File: config.mk
export PLATFORM = ihp-sg13g2
export DESIGN_NAME = text_fetch_sched
export DESIGN_NICKNAME = d
export VERILOG_FILES = /design/src/rtl/text_fetch_sched.sv
export SDC_FILE = /design/constraint.sdc
export NUM_CORES = 1
export LEC_CHECK = 0
export ABC_AREA = 1
export BUFFER_PORTS_ARGS = -buffer_cell sg13g2_buf_4
export CAP_MARGIN = 20
export CORE_MARGIN = 22
export CORE_UTILIZATION = 43
export CTS_CLUSTER_SIZE = 6
export DETAILED_ROUTE_END_ITERATION = 6
export PLACE_DENSITY_LB_ADDON = 0.15
export SKIP_LAST_GASP = 1
export SYNTH_ARGS = -nofsm -noshare
export SYNTH_HDL_FRONTEND = slang
export SYNTH_SLANG_ARGS = --single-unit
File: constraint.sdc
create_clock -name video_clk_pix -period 1.67 [get_ports video_clk_pix]
set_input_delay 0.2505 -clock video_clk_pix [delete_from_list [all_inputs] [get_ports video_clk_pix]]
set_output_delay 0.2505 -clock video_clk_pix [all_outputs]
set_load 0.005 [all_outputs]
File: src/rtl/text_fetch_sched.sv
`default_nettype none
`timescale 1ns/1ps
// ============================================================================
// Module      : text_fetch_sched
// Description : Per-scanline greeting/font ROM fetch scheduler that loads
//               glyph rows into the text sprite bank during h-blank.
// Revision    : 1.0 - initial release
// ============================================================================
module text_fetch_sched #(
    parameter int SPR_CNT     = 8,
    parameter int GREET_MSGS  = 32,
    parameter int FONT_HEIGHT = 8,
    parameter int FONT_WIDTH  = 8,
    parameter int NUM_GLYPHS  = 64,
    parameter int CP_START    = 'h20,
    parameter int CP_W        = 7,
    parameter int TXT_SCALY   = 10,
    parameter int TXT_PAUSE   = 80,
    parameter int CORDW       = 16,
    localparam int GREET_AW   = $clog2(GREET_MSGS * 2 * SPR_CNT),
    localparam int FONT_AW    = $clog2(NUM_GLYPHS * FONT_HEIGHT),
    localparam int IDX_W      = (SPR_CNT > 1) ? $clog2(SPR_CNT) : 1,
    localparam int MSG_W      = (GREET_MSGS > 1) ? $clog2(GREET_MSGS) : 1
) (
    input  logic                    video_clk_pix,
    input  logic                    rst,
    input  logic                    frame_start,
    input  logic                    line_start,
    input  logic signed [CORDW-1:0] sy,
    input  logic signed [CORDW-1:0] row_y0,
    input  logic signed [CORDW-1:0] row_y1,
    output logic [GREET_AW-1:0]     greet_addr,
    input  logic [CP_W-1:0]         greet_data,
    output logic [FONT_AW-1:0]      font_addr,
    input  logic [FONT_WIDTH-1:0]   font_data,
    output logic                    load_valid,
    output logic [IDX_W-1:0]        load_idx,
    output logic [FONT_WIDTH-1:0]   load_data,
    output logic                    busy,
    output logic                    done,
    output logic                    overrun,
    output logic [MSG_W-1:0]        greeting
);

    localparam int FRM_W = (TXT_PAUSE > 1) ? $clog2(TXT_PAUSE) : 1;
    localparam int GL_W  = (FONT_HEIGHT > 1) ? $clog2(FONT_HEIGHT) : 1;
    localparam int SC_W  = (TXT_SCALY > 1) ? $clog2(TXT_SCALY) : 1;

    typedef enum logic [1:0] {
        S_IDLE        = 2'd0,
        S_FETCH_CP    = 2'd1,
        S_FETCH_GLYPH = 2'd2,
        S_FLUSH       = 2'd3
    } state_t;

    state_t                state_q, state_d;
    logic [IDX_W-1:0]      idx_q, idx_d, idx_nxt;
    logic [GREET_AW-1:0]   base_q, base_d;
    logic [GREET_AW-1:0]   greet_addr_q, greet_addr_d;
    logic [FONT_AW-1:0]    font_addr_q, font_addr_d;
    logic                  greet_pend_q, greet_pend_d;
    logic [IDX_W-1:0]      greet_pend_idx_q, greet_pend_idx_d;
    logic [CP_W-1:0]       cp_q [SPR_CNT];
    logic [CP_W-1:0]       cp_d [SPR_CNT];
    logic                  load_valid_q, load_valid_d;
    logic [IDX_W-1:0]      load_idx_q, load_idx_d;
    logic [FONT_WIDTH-1:0] load_hold_q, load_hold_d;
    logic                  done_q, done_d;
    logic                  overrun_q, overrun_d;
    logic [FRM_W-1:0]      cnt_frm_q, cnt_frm_d;
    logic [MSG_W-1:0]      greeting_q, greeting_d;
    logic                  row_active_q, row_active_d;
    logic                  row_sel_q, row_sel_d;
    logic [GL_W-1:0]       glyph_line_q, glyph_line_d;
    logic [SC_W-1:0]       scale_cnt_q, scale_cnt_d;

    // Out-of-range code points fall back to glyph 0 (space).
    function automatic logic [FONT_AW-1:0] glyph_addr(input logic [CP_W-1:0] cp,
                                                      input logic [GL_W-1:0] gl);
        logic [31:0] cp_w;
        logic [31:0] gidx;
        cp_w = 32'(cp);
        if (cp_w < 32'(CP_START) || cp_w >= 32'(CP_START + NUM_GLYPHS))
            gidx = '0;
        else
            gidx = cp_w - 32'(CP_START);
        return FONT_AW'(gidx * 32'(FONT_HEIGHT) + 32'(gl));
    endfunction

    always_comb begin
        cnt_frm_d  = cnt_frm_q;
        greeting_d = greeting_q;
        if (frame_start) begin
            if (cnt_frm_q == FRM_W'(TXT_PAUSE - 1)) begin
                cnt_frm_d  = '0;
                greeting_d = (greeting_q == MSG_W'(GREET_MSGS - 1)) ? '0 : greeting_q + 1'b1;
            end else begin
                cnt_frm_d = cnt_frm_q + 1'b1;
            end
        end
    end

    always_comb begin
        row_active_d = row_active_q;
        row_sel_d    = row_sel_q;
        glyph_line_d = glyph_line_q;
        scale_cnt_d  = scale_cnt_q;
        if (line_start) begin
            if (sy == row_y1 || sy == row_y0) begin
                row_active_d = 1'b1;
                row_sel_d    = (sy == row_y1);
                glyph_line_d = '0;
                scale_cnt_d  = '0;
            end else if (row_active_q) begin
                if (scale_cnt_q == SC_W'(TXT_SCALY - 1)) begin
                    scale_cnt_d = '0;
                    if (glyph_line_q == GL_W'(FONT_HEIGHT - 1))
                        row_active_d = 1'b0;
                    else
                        glyph_line_d = glyph_line_q + 1'b1;
                end else begin
                    scale_cnt_d = scale_cnt_q + 1'b1;
                end
            end
        end
    end

    // cp_d bypasses the capture in flight so the first font address can use it.
    always_comb begin
        cp_d = cp_q;
        if (greet_pend_q)
            cp_d[greet_pend_idx_q] = greet_data;
    end

    assign idx_nxt = idx_q + 1'b1;

    always_comb begin
        state_d          = state_q;
        idx_d            = idx_q;
        base_d           = base_q;
        greet_addr_d     = greet_addr_q;
        font_addr_d      = font_addr_q;
        greet_pend_d     = 1'b0;
        greet_pend_idx_d = idx_q;
        load_valid_d     = 1'b0;
        load_idx_d       = load_idx_q;
        done_d           = 1'b0;
        overrun_d        = overrun_q;
        if (line_start) begin
            // A new line always wins: in-flight reads and loads are dropped.
            if (state_q != S_IDLE)
                overrun_d = 1'b1;
            if (row_active_d) begin
                state_d      = S_FETCH_CP;
                idx_d        = '0;
                base_d       = GREET_AW'(32'(greeting_d) * 32'(2 * SPR_CNT)
                                         + (row_sel_d ? 32'(SPR_CNT) : 32'd0));
                greet_addr_d = base_d;
            end else begin
                state_d = S_IDLE;
            end
        end else begin
            case (state_q)
                S_FETCH_CP: begin
                    greet_pend_d = 1'b1;
                    if (idx_q == IDX_W'(SPR_CNT - 1)) begin
                        state_d     = S_FETCH_GLYPH;
                        idx_d       = '0;
                        font_addr_d = glyph_addr(cp_d[0], glyph_line_q);
                    end else begin
                        idx_d        = idx_nxt;
                        greet_addr_d = greet_addr_q + 1'b1;
                    end
                end
                S_FETCH_GLYPH: begin
                    load_valid_d = 1'b1;
                    load_idx_d   = idx_q;
                    if (idx_q == IDX_W'(SPR_CNT - 1)) begin
                        state_d = S_FLUSH;
                    end else begin
                        idx_d       = idx_nxt;
                        font_addr_d = glyph_addr(cp_d[idx_nxt], glyph_line_q);
                    end
                end
                S_FLUSH: begin
                    done_d  = 1'b1;
                    state_d = S_IDLE;
                end
                default: ;
            endcase
        end
    end

    assign load_data   = load_valid_q ? font_data : load_hold_q;
    assign load_hold_d = load_data;

    always_ff @(posedge video_clk_pix) begin
        if (rst) begin
            state_q          <= S_IDLE;
            idx_q            <= '0;
            base_q           <= '0;
            greet_addr_q     <= '0;
            font_addr_q      <= '0;
            greet_pend_q     <= 1'b0;
            greet_pend_idx_q <= '0;
            for (int i = 0; i < SPR_CNT; i++)
                cp_q[i] <= '0;
            load_valid_q     <= 1'b0;
            load_idx_q       <= '0;
            load_hold_q      <= '0;
            done_q           <= 1'b0;
            overrun_q        <= 1'b0;
            cnt_frm_q        <= '0;
            greeting_q       <= '0;
            row_active_q     <= 1'b0;
            row_sel_q        <= 1'b0;
            glyph_line_q     <= '0;
            scale_cnt_q      <= '0;
        end else begin
            state_q          <= state_d;
            idx_q            <= idx_d;
            base_q           <= base_d;
            greet_addr_q     <= greet_addr_d;
            font_addr_q      <= font_addr_d;
            greet_pend_q     <= greet_pend_d;
            greet_pend_idx_q <= greet_pend_idx_d;
            cp_q             <= cp_d;
            load_valid_q     <= load_valid_d;
            load_idx_q       <= load_idx_d;
            load_hold_q      <= load_hold_d;
            done_q           <= done_d;
            overrun_q        <= overrun_d;
            cnt_frm_q        <= cnt_frm_d;
            greeting_q       <= greeting_d;
            row_active_q     <= row_active_d;
            row_sel_q        <= row_sel_d;
            glyph_line_q     <= glyph_line_d;
            scale_cnt_q      <= scale_cnt_d;
        end
    end

    assign greet_addr = greet_addr_q;
    assign font_addr  = font_addr_q;
    assign load_valid = load_valid_q;
    assign load_idx   = load_idx_q;
    assign busy       = (state_q != S_IDLE);
    assign done       = done_q;
    assign overrun    = overrun_q;
    assign greeting   = greeting_q;

endmodule
`default_nettype wire

; ---- Yosys cells after proc, flatten, opt, wreduce, memory -nomap -nowiden
; Cells that the tools add are included.
[word_totals]
reg_bits = 118
[op_classes]
add_sub_neg = 11
magnitude_cmp = 7
eq_ne = 18
n_mux = 55
bitwise_logic = 3
n_reduce_logical = 20
[op_table]
columns = op, n
row1 = $bwmux W56, 1
row2 = $mux W56, 1
row3 = $mux W9, 6
row4 = $mux W6, 8
row5 = $eq A16 B16 Y1, 2
row6 = $mux W7, 4
row7 = $mux W3, 8
row8 = $bmux W7 S3, 1
row9 = $demux W7 S3, 1
row10 = $add A9 B3 Y9, 2
row11 = $pmux W9 S2, 1
row12 = $mux W4, 4
row13 = $mux W5, 3
row14 = $ge A7 B7 Y1 const B, 2
row15 = $lt A7 B6 Y1 const B, 2
row16 = $sub A6 B6 Y6 const B, 2
row17 = $mux W1, 11
row18 = $reduce_bool A2 Y1, 5
row19 = $add A9 B1 Y9 const B, 1
row20 = $add A9 B4 Y9, 1
row21 = $ne A3 B3 Y1 const B, 3
row22 = $reduce_and A3 Y1, 3
row23 = $ge A4 B4 Y1 const B, 2
row24 = $mux W8, 1
row25 = other kinds (25), 39

; ---- Longest topological paths before layout
; Gate-level depths: netlist of run 1.
[depth]
word_depth = 19
mapped_depth = 16
depth_no_buf = 16

; ---- Worst setup path after synthesis of run 1
; Ideal clock, no wire load.
[synth_path]
path_kind = input to register
from = in row_y0[2]
to = reg greet_addr_q[1], in the netlist greet_addr[1]
setup_ps = 119
t_arrival_ps = 1101
slack_ps = 450
cell_stages = 13
path_buffers = 0
path_cell_list = xor2_1 > inv_1 > nand2_1 > nor2_1 > nand2_2 > nor2_2 > nor2_2 > nand3_1 > nand2_2 > nand2_2 > nand2_1 > nand2_1 > nor2b_2
[synth_between]
elab_chain_len = 6
[synth_rtl]
columns = element, line_no
row1 = from (decl), 30  ; input logic signed [CORDW-1:0] row_y0,
row2 = $eq A16 B16 Y1, 109  ; if (sy == row_y1 || sy == row_y0) begin
row3 = $logic_or A1 B1 Y1, 109
row4 = $mux W1, 109
row5 = $mux W1, 108  ; if (line_start) begin
row6 = $ne A2 B1 Y1 (no source line), -
row7 = $reduce_and A3 Y1 (no source line), -
row8 = to (signal assigned), 223  ; greet_addr_q <= greet_addr_d;
row9 = to (decl), 59  ; logic [GREET_AW-1:0] greet_addr_q, greet_addr_d;
; No other way between the ends.
; A chain may end at the register's enable or synchronous reset.

; ---- Final worst setup path of run 1
[layout_path]
from = reg greet_pend_q
to = reg font_addr_q[6], in the netlist font_addr[6]
[layout_between]
elab_chain_len = 13
elab_cells_between_ends = 25
[layout_rtl]
columns = element, line_no
row1 = from (decl), 61  ; logic greet_pend_q, greet_pend_d;
row2 = from (signal assigned), 225  ; greet_pend_q <= greet_pend_d;
row3 = $mux W56 *, 131  ; if (greet_pend_q)
row4 = $bmux W7 S3, 182  ; font_addr_d = glyph_addr(cp_d[idx_nxt], glyph_line_q);
row5 = $mux W7 (implied by the code) (2 in series), 182
row6 = $lt A7 B6 Y1 / $ge A7 B7 Y1 (equally long branches), 83  ; if (cp_w < 32'(CP_START) || cp_w >= 32'(CP_START + NUM_GLYPHS))
row7 = $logic_or A1 B1 Y1, 83
row8 = $mux W6, 83
row9 = $mux W6, 178  ; if (idx_q == IDX_W'(SPR_CNT - 1)) begin
row10 = $mux W6, 163  ; case (state_q)
row11 = $mux W6, 149  ; if (line_start) begin
row12 = $add A9 B3 Y9, 87  ; return FONT_AW'(gidx * 32'(FONT_HEIGHT) + 32'(gl));
row13 = $mux W9, 178
row14 = $pmux W9 S2 *, 163
row15 = to (signal assigned), 224  ; font_addr_q <= font_addr_d;
row16 = to (decl), 60  ; logic [FONT_AW-1:0] font_addr_q, font_addr_d;
; Every way passes the cells marked *; elsewhere a longest branch is shown, timed or not. The select of a mux whose other input is x is not followed.

==> results of run 1 <==
## routing by layer
metal	wire length, um	vias up	share of wire [%]
Metal1	-	3411	-
Metal2	13700	2636	52
Metal3	12000	77	46
Metal4	468	0	1.8
Metal5	0	-	0
## worst min-delay path by stage
| stage | slack [ns] | start | to |
|---|---|---|---|
| floorplan | 0.27 | overrun$_SDFFE_PP0P_ | overrun$_SDFFE_PP0P_ |
| global placement | 0.27 | overrun$_SDFFE_PP0P_ | overrun$_SDFFE_PP0P_ |
| detailed placement | 0.28 | overrun$_SDFFE_PP0P_ | overrun$_SDFFE_PP0P_ |
| CTS | 0.05 | rst | cp_q[13]$_SDFF_PP0_ |
| global route | 0.04 | rst | cp_q[13]$_SDFF_PP0_ |
| finish | 0.06 | rst | cp_q[13]$_SDFF_PP0_ |
## flip-flops by register name, summed over array words and instances, names as in the netlist, 2 cells and up
register	flops
state_q	2
greet_addr	9
scale_cnt_q	4
load_idx	3
glyph_line_q	3
greet_pend_idx_d	3
greet_pend_idx_q	3
cnt_frm_q	7
cp_q	56
greeting	5
load_hold_q	8
font_addr	9
## area by class of cell
cell class                 count  area [sq um]  area share (%)
inverter                      89           501            3.06
tie                          118           856            5.24
clock buffer                  49          1500            9.21
clock inverter                10          54.4           0.333
multi-input combinational    652          5710            34.9
sequential                   118          5780            35.4
timing repair buffer         160          1940            11.8
## layout by cell type, fill, tap and decap left out
master / instances
inv_1: 92
buf_8: 33
and3_1: 10
nor2_1: 162
and2_1: 25
nor3_2: 1
nand2_2: 13
nor3_1: 29
nor2_2: 16
dfrbpq_1: 118
nand2b_1: 18
tiehi: 118
inv_2: 6
nand2_1: 150
a21oi_1: 68
nand3_1: 43
buf_16: 16
buf_2: 11
buf_4: 104
xnor2_1: 28
nor2b_1: 12
xor2_1: 9
inv_4: 1
a21o_1: 3
a22oi_1: 6
nand4_1: 3
a21oi_2: 2
o21ai_1: 48
nor2b_2: 6
buf_1: 45
## logic make-up (layout without fill, tap and decap cells)
logic type	Yosys count	count (layout)	synth area share, %
buffers and inverters	119	308	6.44
AOI/OAI and AO/OA	127	127	9.65
xor gates and xnor gates	37	37	4.37
DFF	118	118	47.1
and+or+nand+nor	488	488	32.4
other	1	118	0.0591
## worst max-delay path, delay by kind of cell, from the launching register on
family | cells | cell delay, ns
AO/OA/AOI/OAI | 3 | 0.29
AND/OR/NAND/NOR | 6 | 0.51
flip-flops | 1 | 0.19
buffers and inverters | 4 | 0.40
## stage by stage
| step | util (%) | worst slack (ns) | area (sq um) | total power [mW] | hold slack [ns] |
|---|---|---|---|---|---|
| global route | 58.3 | 0.00465 | 16300 | 8.47 | 0.0438 |
| global placement | 52.7 | 0.0691 | 14800 | 4.28 | 0.275 |
| finish | 58.3 | 0.170 | 16300 | 8.22 | 0.0602 |
| floorplan | - | 0.450 | 13100 | 4.10 | 0.269 |
| detailed placement | 52.7 | 0.0475 | 14800 | 4.28 | 0.281 |
| CTS | 58.2 | 0.110 | 16300 | 8.27 | 0.0547 |
## where the power goes
group,switching [mW],total [mW],internal [mW]
clock network,1.12,3.97,2.85
logic,0.209,0.380,0.172
registers,0.0103,3.87,3.86
total,1.34,8.22,6.89
## timing repair
item	in CTS	in global routing
endpoints found under the setup margin	0	6
setup buffers	0	2
resized for setup	0	2
==> flow_summary_export.csv, run 1 <==
group,metric,value,unit
yosys,ys_seq_elements,118,
yosys,seq_area_frac_synth,47.1,%
sta,setup_tns,0,ns
yosys,yosysTopAreaCell,"dfrbpq_1",
setup_path,critical_path_class,"reg -> reg",
setup_path,r2r_slack,0.17,ns
sta,tightest_slew,0.271,ns
setup_path,slowest_stage,"dfrbpq_1",
sta,drv_fanout,1,
setup_path,arrival,1.75,ns
sta,final-max-slew-violation-count,0,
global_route,busiest_layer,"Metal2",
routing,wl,26200,um
placed_design,io_buffers,104,
yosys,synth_area_leaders,"dfrbpq_1 (47%), nor2_1 (9.6%), nand2_1 (8.9%), a21oi_1 (5.0%), inv_1 (3.6%)",
layout,final_cells,1196,
worst_hold_path,whs_path_depth,2,
yosys,synth.top_cell.area_share,47.1,%
floorplanning,tap_cells,0,
power,power_density,503,nW/um^2
global_route,grt_pass1_wl,41300,um
layout,layout-drive-gt1-share,17.5,%
global_route,grt.overflow.total,0,
routing,routed-via-count,6124,
routing,viasPerCell,5.12,
clock_network,clock_path_buffers,3,
routing,wire_per_inst,21.9,um
worst_hold_path,hp-class,"in -> reg",
floorplanning,die_y,213,um
global_route,grt_use_total,7.99,%
setup_path,crit_chain,"inv_2 > nor2_2 > buf_1 > nand2_1 > buf_2 > buf_1 > nand2_1 > o21ai_1 > a21oi_1 > nand3_1 > nor2b_1 > nand2_1 > a21oi_1",
setup_path,cp_max_fo,8,
placed_design,place_inst,1135,
floorplanning,start_util,43.8,%
yosys,yosysWarnings,1,
setup_path,reg2reg_from,"greet_pend_q$_SDFF_PP0_",
sta,max_clock_freq,667,MHz
layout,diodes,0,
yosys,synthTopCellsByCount,"nor2_1 (163), nand2_1 (150), dfrbpq_1 (118)",
sta,rsz0062_at_grt,"no",
clock_network,cts_inserted_buffers,49,
sta,layout_min_cycle_time,1.50,ns
global_route,antenna_found_initial,0,
global_route,grt_pass1_vias,6347,
clock_network,cts.sinks,118,
power,p_leak,821,nW
setup_path,crit_end,"font_addr[6]$_SDFFE_PP0P_",
global_route,grt_max_degree,17,
sta,finalCritPeriodShare,89.8,%
setup_path,crit_start,"greet_pend_q$_SDFF_PP0_",
power,peakVddDrop,0.0118,V
yosys,post-synth-top-count-cell,"nor2_1",
sta,slew_headroom,89.2,%
setup_path,slowest_delay,0.19,ns
clock_network,clk_pin_slew,0.02,ns
placed_design,place_congestion,0.573,
yosys,synth_cells,890,
setup_path,start_kind,"flip-flop",
layout,nFillCells,1585,
global_route,metal3_usage,13.3,%
clock_network,htreeDepth,5,
sta,clock_skew,0.00522,ns
setup_path,cp-end-kind,"flip-flop",
yosys,syn_area,12300,sq um
yosys,netlist-cell-type-count,29,
routing,first_pass_iters,4,
routing,postRouteAntennaNets,0,
run_status,violations,"fanout limit",
global_route,metal4_usage,0.0592,%
setup_path,timing.rr.end,"font_addr[6]$_SDFFE_PP0P_",
routing,dr.first_iter.drc_count,275,
global_route,grt.metal2_usage,19.3,%
run_status,status,"finished with violations",
job,drv_cap,0,
floorplanning,num_io_pins,105,
floorplanning,row_count,44,
setup_path,cp_common_cell,"nand2_1",
placed_design,dp.final_hpwl,20700,um
sta,setup_violations,0,
yosys,syn_avg_cell_area,13.8,sq um
setup_path,crit_required,1.92,ns
clock_network,postCtsHoldBufs,0,
floorplanning,die-area,45400,sq um
routing,drc,0,
layout,area_growth,33.0,%
floorplanning,core,28000,sq um
setup_path,rr_worst_depth,13,
yosys,synth-main-ff-cell,"dfrbpq_1",
layout,final_nets,1255,
clock_network,root_buffer,"buf_8",
clock_network,cts_tree,"done",
sta,finalHoldViolCount,0,
floorplanning,die_width,213,um
clock_network,worstSkewPairLatency,0.37,ns
Power figures use the tool's default switching activity.
==> run 2: changes to the inputs <==
--- a/config.mk
+++ b/config.mk
@@ -7,5 +7,4 @@
 export LEC_CHECK = 0
 export ABC_AREA = 1
-export BUFFER_PORTS_ARGS = -buffer_cell sg13g2_buf_4
 export CAP_MARGIN = 20
 export CORE_MARGIN = 22
@@ -13,4 +12,5 @@
 export CTS_CLUSTER_SIZE = 6
 export DETAILED_ROUTE_END_ITERATION = 6
+export DONT_BUFFER_PORTS = 1
 export PLACE_DENSITY_LB_ADDON = 0.15
 export SKIP_LAST_GASP = 1
==> constraint.sdc (replaced) <==
create_clock -name video_clk_pix -period 1.67 [get_ports video_clk_pix]
set_input_delay 0.2505 -clock video_clk_pix [delete_from_list [all_inputs] [get_ports video_clk_pix]]
set_output_delay 0.2505 -clock video_clk_pix [all_outputs]
set_load 0.02 [all_outputs]
==> run 2 against run 1 <==
Compared with the run above:
- the flow still finishes with violations (fanout limit)
- die area unchanged
- design area down 8.7%
- clock skew rose by 0.0038 ns
- core utilization decreased by 5.0 points
- hold slack worse by 0.048 ns
- routed wire length fell by 2.4%
- via count fell by 4.7%
- non-clock buffer count down 96
- setup slack worse by 0.0090 ns
- total power shrank 1.4%
==> flow_summary_export.csv, run 2 (synthesis gave the netlist of run 1 again) <==
group,metric,value,unit
floorplanning,row_count,44,
global_route,antenna_found_initial,0,
sta,slew_headroom,87.7,%
routing,route.metal4.wl,657,um
floorplanning,num_io_pins,105,
sta,final-max-slew-violation-count,0,
sta,finalCritPeriodShare,90.4,%
routing,drt-metal2-wl,12600,um
floorplanning,start_util,43.8,%
routing,wl,25600,um
run_status,violations,"fanout limit",
sta,setup_violations,0,
setup_path,slowest_delay,0.22,ns
routing,first_pass_iters,5,
sta,setup_tns,0,ns
clock_network,cts_tree,"done",
clock_network,cts_inserted_buffers,49,
clock_network,clock_path_buffers,3,
sta,whs,0.0119,ns
global_route,grt_use_total,7.74,%
sta,rsz0062_at_grt,"no",
setup_path,cp_max_fo,8,
power,power_density,543,nW/um^2
layout,largest_reg_flops,56,
routing,viasPerCell,5.30,
clock_network,worstSkewPairLatency,0.37,ns
setup_path,crit_required,1.91,ns
sta,finalHoldViolCount,0,
worst_hold_path,hp-class,"in -> reg",
routing,dr.first_iter.drc_count,273,
clock_network,clk_pin_slew,0.03,ns
worst_hold_path,min_to,"row_sel_q$_SDFF_PP0_",
setup_path,cp_common_cell,"nand2_1",
sta,max_clock_freq,663,MHz
layout,top_register,"cp_q",
floorplanning,core,28000,sq um
placed_design,dp.final_hpwl,19300,um
layout,multi_input_area,5710,sq um
worst_hold_path,min_from,"line_start",
layout,layout-drive-gt1-share,8.91,%
sta,drv_fanout,1,
setup_path,timing.rr.end,"font_addr[5]$_SDFFE_PP0P_",
setup_path,critical_path_class,"reg -> reg",
run_status,status,"finished with violations",
setup_path,cp-end-kind,"flip-flop",
setup_path,r2r_slack,0.16,ns
power,p_leak,883,nW
layout,layout_common_cells,"nor2_1 (163), nand2_1 (149), dfrbpq_1 (118), tiehi (118), inv_1 (92)",
floorplanning,die-area,45400,sq um
layout,seq_area,5780,sq um
floorplanning,die_width,213,um
clock_network,cts.sinks,118,
layout,nFillCells,1665,
routing,dr_wl_metal3,12400,um
global_route,grt_pass1_vias,6045,
global_route,grt.overflow.total,0,
worst_hold_path,whs_path_depth,2,
clock_network,htreeDepth,5,
layout,diodes,0,
setup_path,arrival,1.75,ns
sta,layout_min_cycle_time,1.51,ns
power,peakVddDrop,0.00926,V
setup_path,start_kind,"flip-flop",
floorplanning,die_y,213,um
routing,postRouteAntennaNets,0,
job,drv_cap,0,
layout,final_common_cell,"nor2_1",
clock_network,root_buffer,"buf_8",
setup_path,rr_worst_depth,11,
global_route,grt_max_degree,35,
routing,wire_per_inst,23.3,um
global_route,grt_pass1_wl,39600,um
sta,clock_skew,0.00902,ns
layout,area_growth,21.5,%
power,p_total,8.11,mW
placed_design,place_congestion,0.577,
sta,tightest_slew,0.308,ns
floorplanning,tap_cells,0,
placed_design,io_buffers,0,
routing,routed-via-count,5834,
setup_path,crit_chain,"nor2_2 > nand2_1 > buf_2 > buf_1 > o21ai_1 > o21ai_1 > nand2_1 > nand2_1 > nor2_1 > nand2_1 > a21oi_1",
layout,final_nets,1159,
setup_path,reg2reg_from,"greet_pend_idx_q[2]$_SDFF_PP0_",
setup_path,slowest_stage,"dfrbpq_1",
routing,drc,0,
==> run 2: cell count changes in the layout (fill, tap and decap cells not counted), moves of 4 or more <==
cell           previous run  this run
buf_1                    45        56
buf_2                    11         3
buf_4                   104         0
dlygate4sd3_1             0         4
==> run 2: power by group <==
part           internal, mW  switching, mW  total (mW)
clock network          2.85           1.10        3.96
registers              3.86         0.0169        3.88
logic                0.0867          0.185       0.271
==> run 2: metal layers <==
layer | GRT usage [%] | vias to the layer above | part of all wire, %
Metal1 | - | 3221 | -
Metal2 | 17.8 | 2524 | 49
Metal3 | 13.5 | 89 | 48
Metal4 | 0.168 | 0 | 2.6
Metal5 | 0 | - | 0
==> run 2: final cells by class <==
class,count,share of cell area (%)
clock inverters,10,0.365
multi-input cells,652,38.2
flip-flops and latches,118,38.7
tie cells,118,5.74
inverters,89,3.36
clock buffers,49,10.1
repair buffers,64,3.50
==> run 2: how the worst max path moves through the flow <==
stage | slack [ns] | start | depth (start not counted) | end
after floorplan | 0.45 | row_y0[2] | 13 | greet_addr[1]$_SDFFE_PP0P_
after global placement | 0.14 | row_y0[11] | 13 | greet_addr[6]$_SDFFE_PP0P_
after detailed placement | 0.14 | row_y0[8] | 15 | greet_addr[2]$_SDFFE_PP0P_
after CTS | 0.15 | greet_pend_idx_q[2]$_SDFF_PP0_ | 11 | font_addr[6]$_SDFFE_PP0P_
after global routing | 0.005 | greet_pend_idx_q[2]$_SDFF_PP0_ | 11 | font_addr[5]$_SDFFE_PP0P_
final | 0.16 | greet_pend_idx_q[2]$_SDFF_PP0_ | 11 | font_addr[5]$_SDFFE_PP0P_
==> run 2: critical path: cells and delay by family, from the launching register on <==
family	cells	cell delay (ns)
compound gates	3	0.33
buf+inv	2	0.28
flops	1	0.22
simple gates	6	0.54
==> run 2: timing repair <==
item,CTS,global route
hold buffers,4,0
setup buffers,0,5
setup endpoints to repair,0,4
gates resized for setup,0,2
endpoints found under the hold margin,34,0
==> run 2: through the flow <==
step | utilization (%) | instance area, sq um | instances | worst slack [ns]
2_1_floorplan | - | 13100 | 1007 | 0.450
3_3_place_gp | 47.1 | 13200 | 1025 | 0.142
3_5_place_dp | 47.1 | 13200 | 1025 | 0.144
4_1_cts | 52.9 | 14800 | 1088 | 0.151
5_1_grt | 53.3 | 14900 | 1100 | 0.00457
6_report | 53.3 | 14900 | 1100 | 0.161
==> run 3: changes to the inputs <==
ABC_AREA = not set   (was 1)
==> run 3 against run 2 <==
Compared with the run above:
- setup slack worse by 0.089 ns
- design area decreased by 4.3%
- hold slack better by 0.0086 ns
- the run still ends with fanout limit unresolved
- critical endpoint is now font_addr[3]$_SDFFE_PP0P_
- die area shrank 3.5%
==> flow_summary_export.csv, run 3 <==
group,metric,value,unit
global_route,grt_use_total,7.48,%
run_status,status,"finished with violations",
clock_network,cts_inserted_buffers,49,
placed_design,place_congestion,0.503,
setup_path,cp-end-kind,"flip-flop",
layout,nFillCells,1513,
yosys,syn_avg_cell_area,17.4,sq um
routing,dr.first_iter.drc_count,255,
yosys,seq_area_frac_synth,49.2,%
routing,drc,0,
routing,viasPerCell,5.94,
routing,wire_per_inst,28.4,um
yosys,syn_area,11700,sq um
sta,whs,0.0204,ns
power,power_density,557,nW/um^2
worst_hold_path,hp-class,"in -> reg",
power,p_total,7.95,mW
sta,setup_tns,0,ns
setup_path,cp_max_fo,8,
clock_network,worstSkewPairLatency,0.37,ns
clock_network,cts_tree,"done",
yosys,ys_seq_elements,118,
floorplanning,start_util,43.7,%
power,peakVddDrop,0.0174,V
sta,drv_fanout,1,
placed_design,dp.final_hpwl,18200,um
global_route,grt_max_degree,49,
layout,largest_reg_flops,56,
floorplanning,tap_cells,0,
setup_path,timing.rr.end,"font_addr[3]$_SDFFE_PP0P_",
routing,drt-metal2-wl,13700,um
global_route,antenna_found_initial,0,
yosys,yosysWarnings,1,
routing,postRouteAntennaNets,0,
floorplanning,die_width,209,um
floorplanning,row_count,43,
sta,max_clock_freq,626,MHz
layout,area_growth,21.7,%
routing,first_pass_iters,5,
yosys,post-synth-top-count-cell,"dfrbpq_1",
layout,top_register,"cp_q",
sta,final-max-slew-violation-count,0,
sta,layout_min_cycle_time,1.60,ns
clock_network,root_buffer,"buf_8",
setup_path,slowest_delay,0.23,ns
placed_design,dpl-instance-area,12600,sq um
setup_path,cp.buffers_inverters,1,
routing,dr_wl_metal3,10200,um
sta,clock_skew,0.00559,ns
sta,tightest_slew,0.346,ns
global_route,grt.overflow.total,0,
yosys,yosysTopAreaCell,"dfrbpq_1",
setup_path,critical_path_class,"reg -> reg",
setup_path,cp_common_cell,"nand4_1",
power,p_leak,860,nW
layout,final_common_cell,"tiehi",
global_route,grt_pass1_wl,37500,um
sta,finalHoldViolCount,0,
routing,route.metal4.wl,606,um
floorplanning,num_io_pins,105,
run_status,violations,"fanout limit",
worst_hold_path,whs_path_depth,2,
floorplanning,die_y,209,um
clock_network,cts.sinks,118,
floorplanning,core,26800,sq um
sta,setup_violations,0,
layout,final_nets,924,
yosys,synth.top_cell.area_share,49.2,%
yosys,synth-main-ff-cell,"dfrbpq_1",
routing,routed-via-count,5137,
clock_network,htreeDepth,5,
setup_path,reg2reg_from,"greet_pend_idx_q[2]$_SDFF_PP0_",
setup_path,rr_worst_depth,9,
worst_hold_path,min_from,"greet_data[6]",
routing,wl,24600,um
sta,slew_headroom,86.2,%
clock_network,clock_path_buffers,3,
sta,finalCritPeriodShare,95.7,%
setup_path,start_kind,"flip-flop",
placed_design,io_buffers,0,
setup_path,slowest_stage,"dfrbpq_2",
yosys,synth_area_leaders,"dfrbpq_1 (49%), mux2_1 (7.9%), and2_1 (5.2%), a21oi_1 (4.9%), xnor2_1 (4.9%)",
job,drv_cap,0,
setup_path,cp_top_family,"simple AND/OR/NAND/NOR gates",
layout,layout-drive-gt1-share,9.13,%
floorplanning,die-area,43800,sq um
yosys,netlist-cell-type-count,39,
layout,layout_common_cells,"tiehi (118), dfrbpq_1 (116), and2_1 (67)",
layout,stdcell_area,14300,sq um
setup_path,r2r_slack,0.07,ns
layout,seq_area,5780,sq um
layout,multi_input_area,5420,sq um
setup_path,crit_required,1.91,ns
layout,diodes,0,
yosys,synth_cells,675,
worst_hold_path,min_to,"cp_q[48]$_SDFF_PP0_",
clock_network,clk_pin_slew,0.02,ns
setup_path,arrival,1.84,ns
setup_path,crit_chain,"nand4_1 > mux2_1 > or2_1 > nand4_1 > nor4_2 > xor2_1 > buf_2 > nand4_1 > a21oi_1",
yosys,synthTopCellsByCount,"dfrbpq_1 (118), and2_1 (67), a21oi_1 (64)",
global_route,grt_pass1_vias,5342,
==> run 3: worst register-to-register path: cells and delay by family (launching register included) <==
| family | cells | stage delay (ns) |
|---|---|---|
| buffers and inverters | 1 | 0.12 |
| xor gates and xnor gates | 1 | 0.14 |
| DFF | 1 | 0.23 |
| AOI/OAI and AO/OA | 1 | 0.08 |
| and+or+nand+nor | 5 | 0.72 |
| muxes | 1 | 0.19 |
==> run 3: how the worst max path moves through the flow <==
| stage | to | cells past startpoint | startpoint |
|---|---|---|---|
| after floorplan | font_addr[3]$_SDFFE_PP0P_ | 10 | greet_pend_idx_q[1]$_SDFF_PP0_ |
| after global placement | font_addr[3]$_SDFFE_PP0P_ | 9 | greet_pend_q$_SDFF_PP0_ |
| after detailed placement | font_addr[3]$_SDFFE_PP0P_ | 9 | greet_pend_idx_q[2]$_SDFF_PP0_ |
| after CTS | font_addr[3]$_SDFFE_PP0P_ | 9 | greet_pend_idx_q[2]$_SDFF_PP0_ |
| after global routing | font_addr[3]$_SDFFE_PP0P_ | 9 | greet_pend_idx_q[2]$_SDFF_PP0_ |
| final | font_addr[3]$_SDFFE_PP0P_ | 9 | greet_pend_idx_q[2]$_SDFF_PP0_ |
==> run 3: area by class of cell <==
cell class	instances	area share, %
repair buffers	63	4.02
multi-input cells	489	37.9
tie cells	118	5.99
clock buffers	49	10.5
flip-flops and latches	118	40.5
inverters	18	0.698
clock inverters	10	0.381
==> run 3: metal layers <==
| metal | global-route usage, % | part of all wire, % | up-vias |
|---|---|---|---|
| Metal5 | 0 | 0.18 | - |
| Metal4 | 0 | 2.5 | 6 |
| Metal3 | 11.4 | 42 | 115 |
| Metal2 | 19.5 | 56 | 2343 |
| Metal1 | - | - | 2673 |
==> run 3: per-stage QoR <==
step | setup WS, ns | utilization, % | std cells
6_report | 0.0713 | 53.2 | 865
5_1_grt | -0.0186 | 53.2 | 865
4_1_cts | 0.0649 | 52.9 | 854
3_5_place_dp | -0.00742 | 46.8 | 790
3_3_place_gp | 0.0273 | 46.8 | 790
2_1_floorplan | 0.150 | - | 792
==> run 3: cell families after synthesis <==
| kind of cell | Yosys count | synth area share, % |
|---|---|---|
| simple gates | 269 | 20.9 |
| flops | 118 | 49.2 |
| compound gates | 115 | 9.27 |
| buf+inv | 67 | 4.61 |
| mux | 58 | 10.2 |
| xor+xnor | 47 | 5.81 |
| other cells | 1 | 0.0618 |
==> run 3: where the power goes <==
part	internal [mW]	switching, mW	total, mW
Sequential	3.84	0.00285	3.84
Clock	2.85	1.13	3.98
Combinational	0.0449	0.0879	0.133
==> run 3: repair_timing <==
action / 4_1_cts / 5_1_grt
hold buffers: 4 / 0
gates resized for setup: 0 / 5
endpoints found under the hold margin: 48 / 0
endpoints found under the setup margin: 1 / 5
pin swaps: 1 / 2
setup buffers: 1 / 3
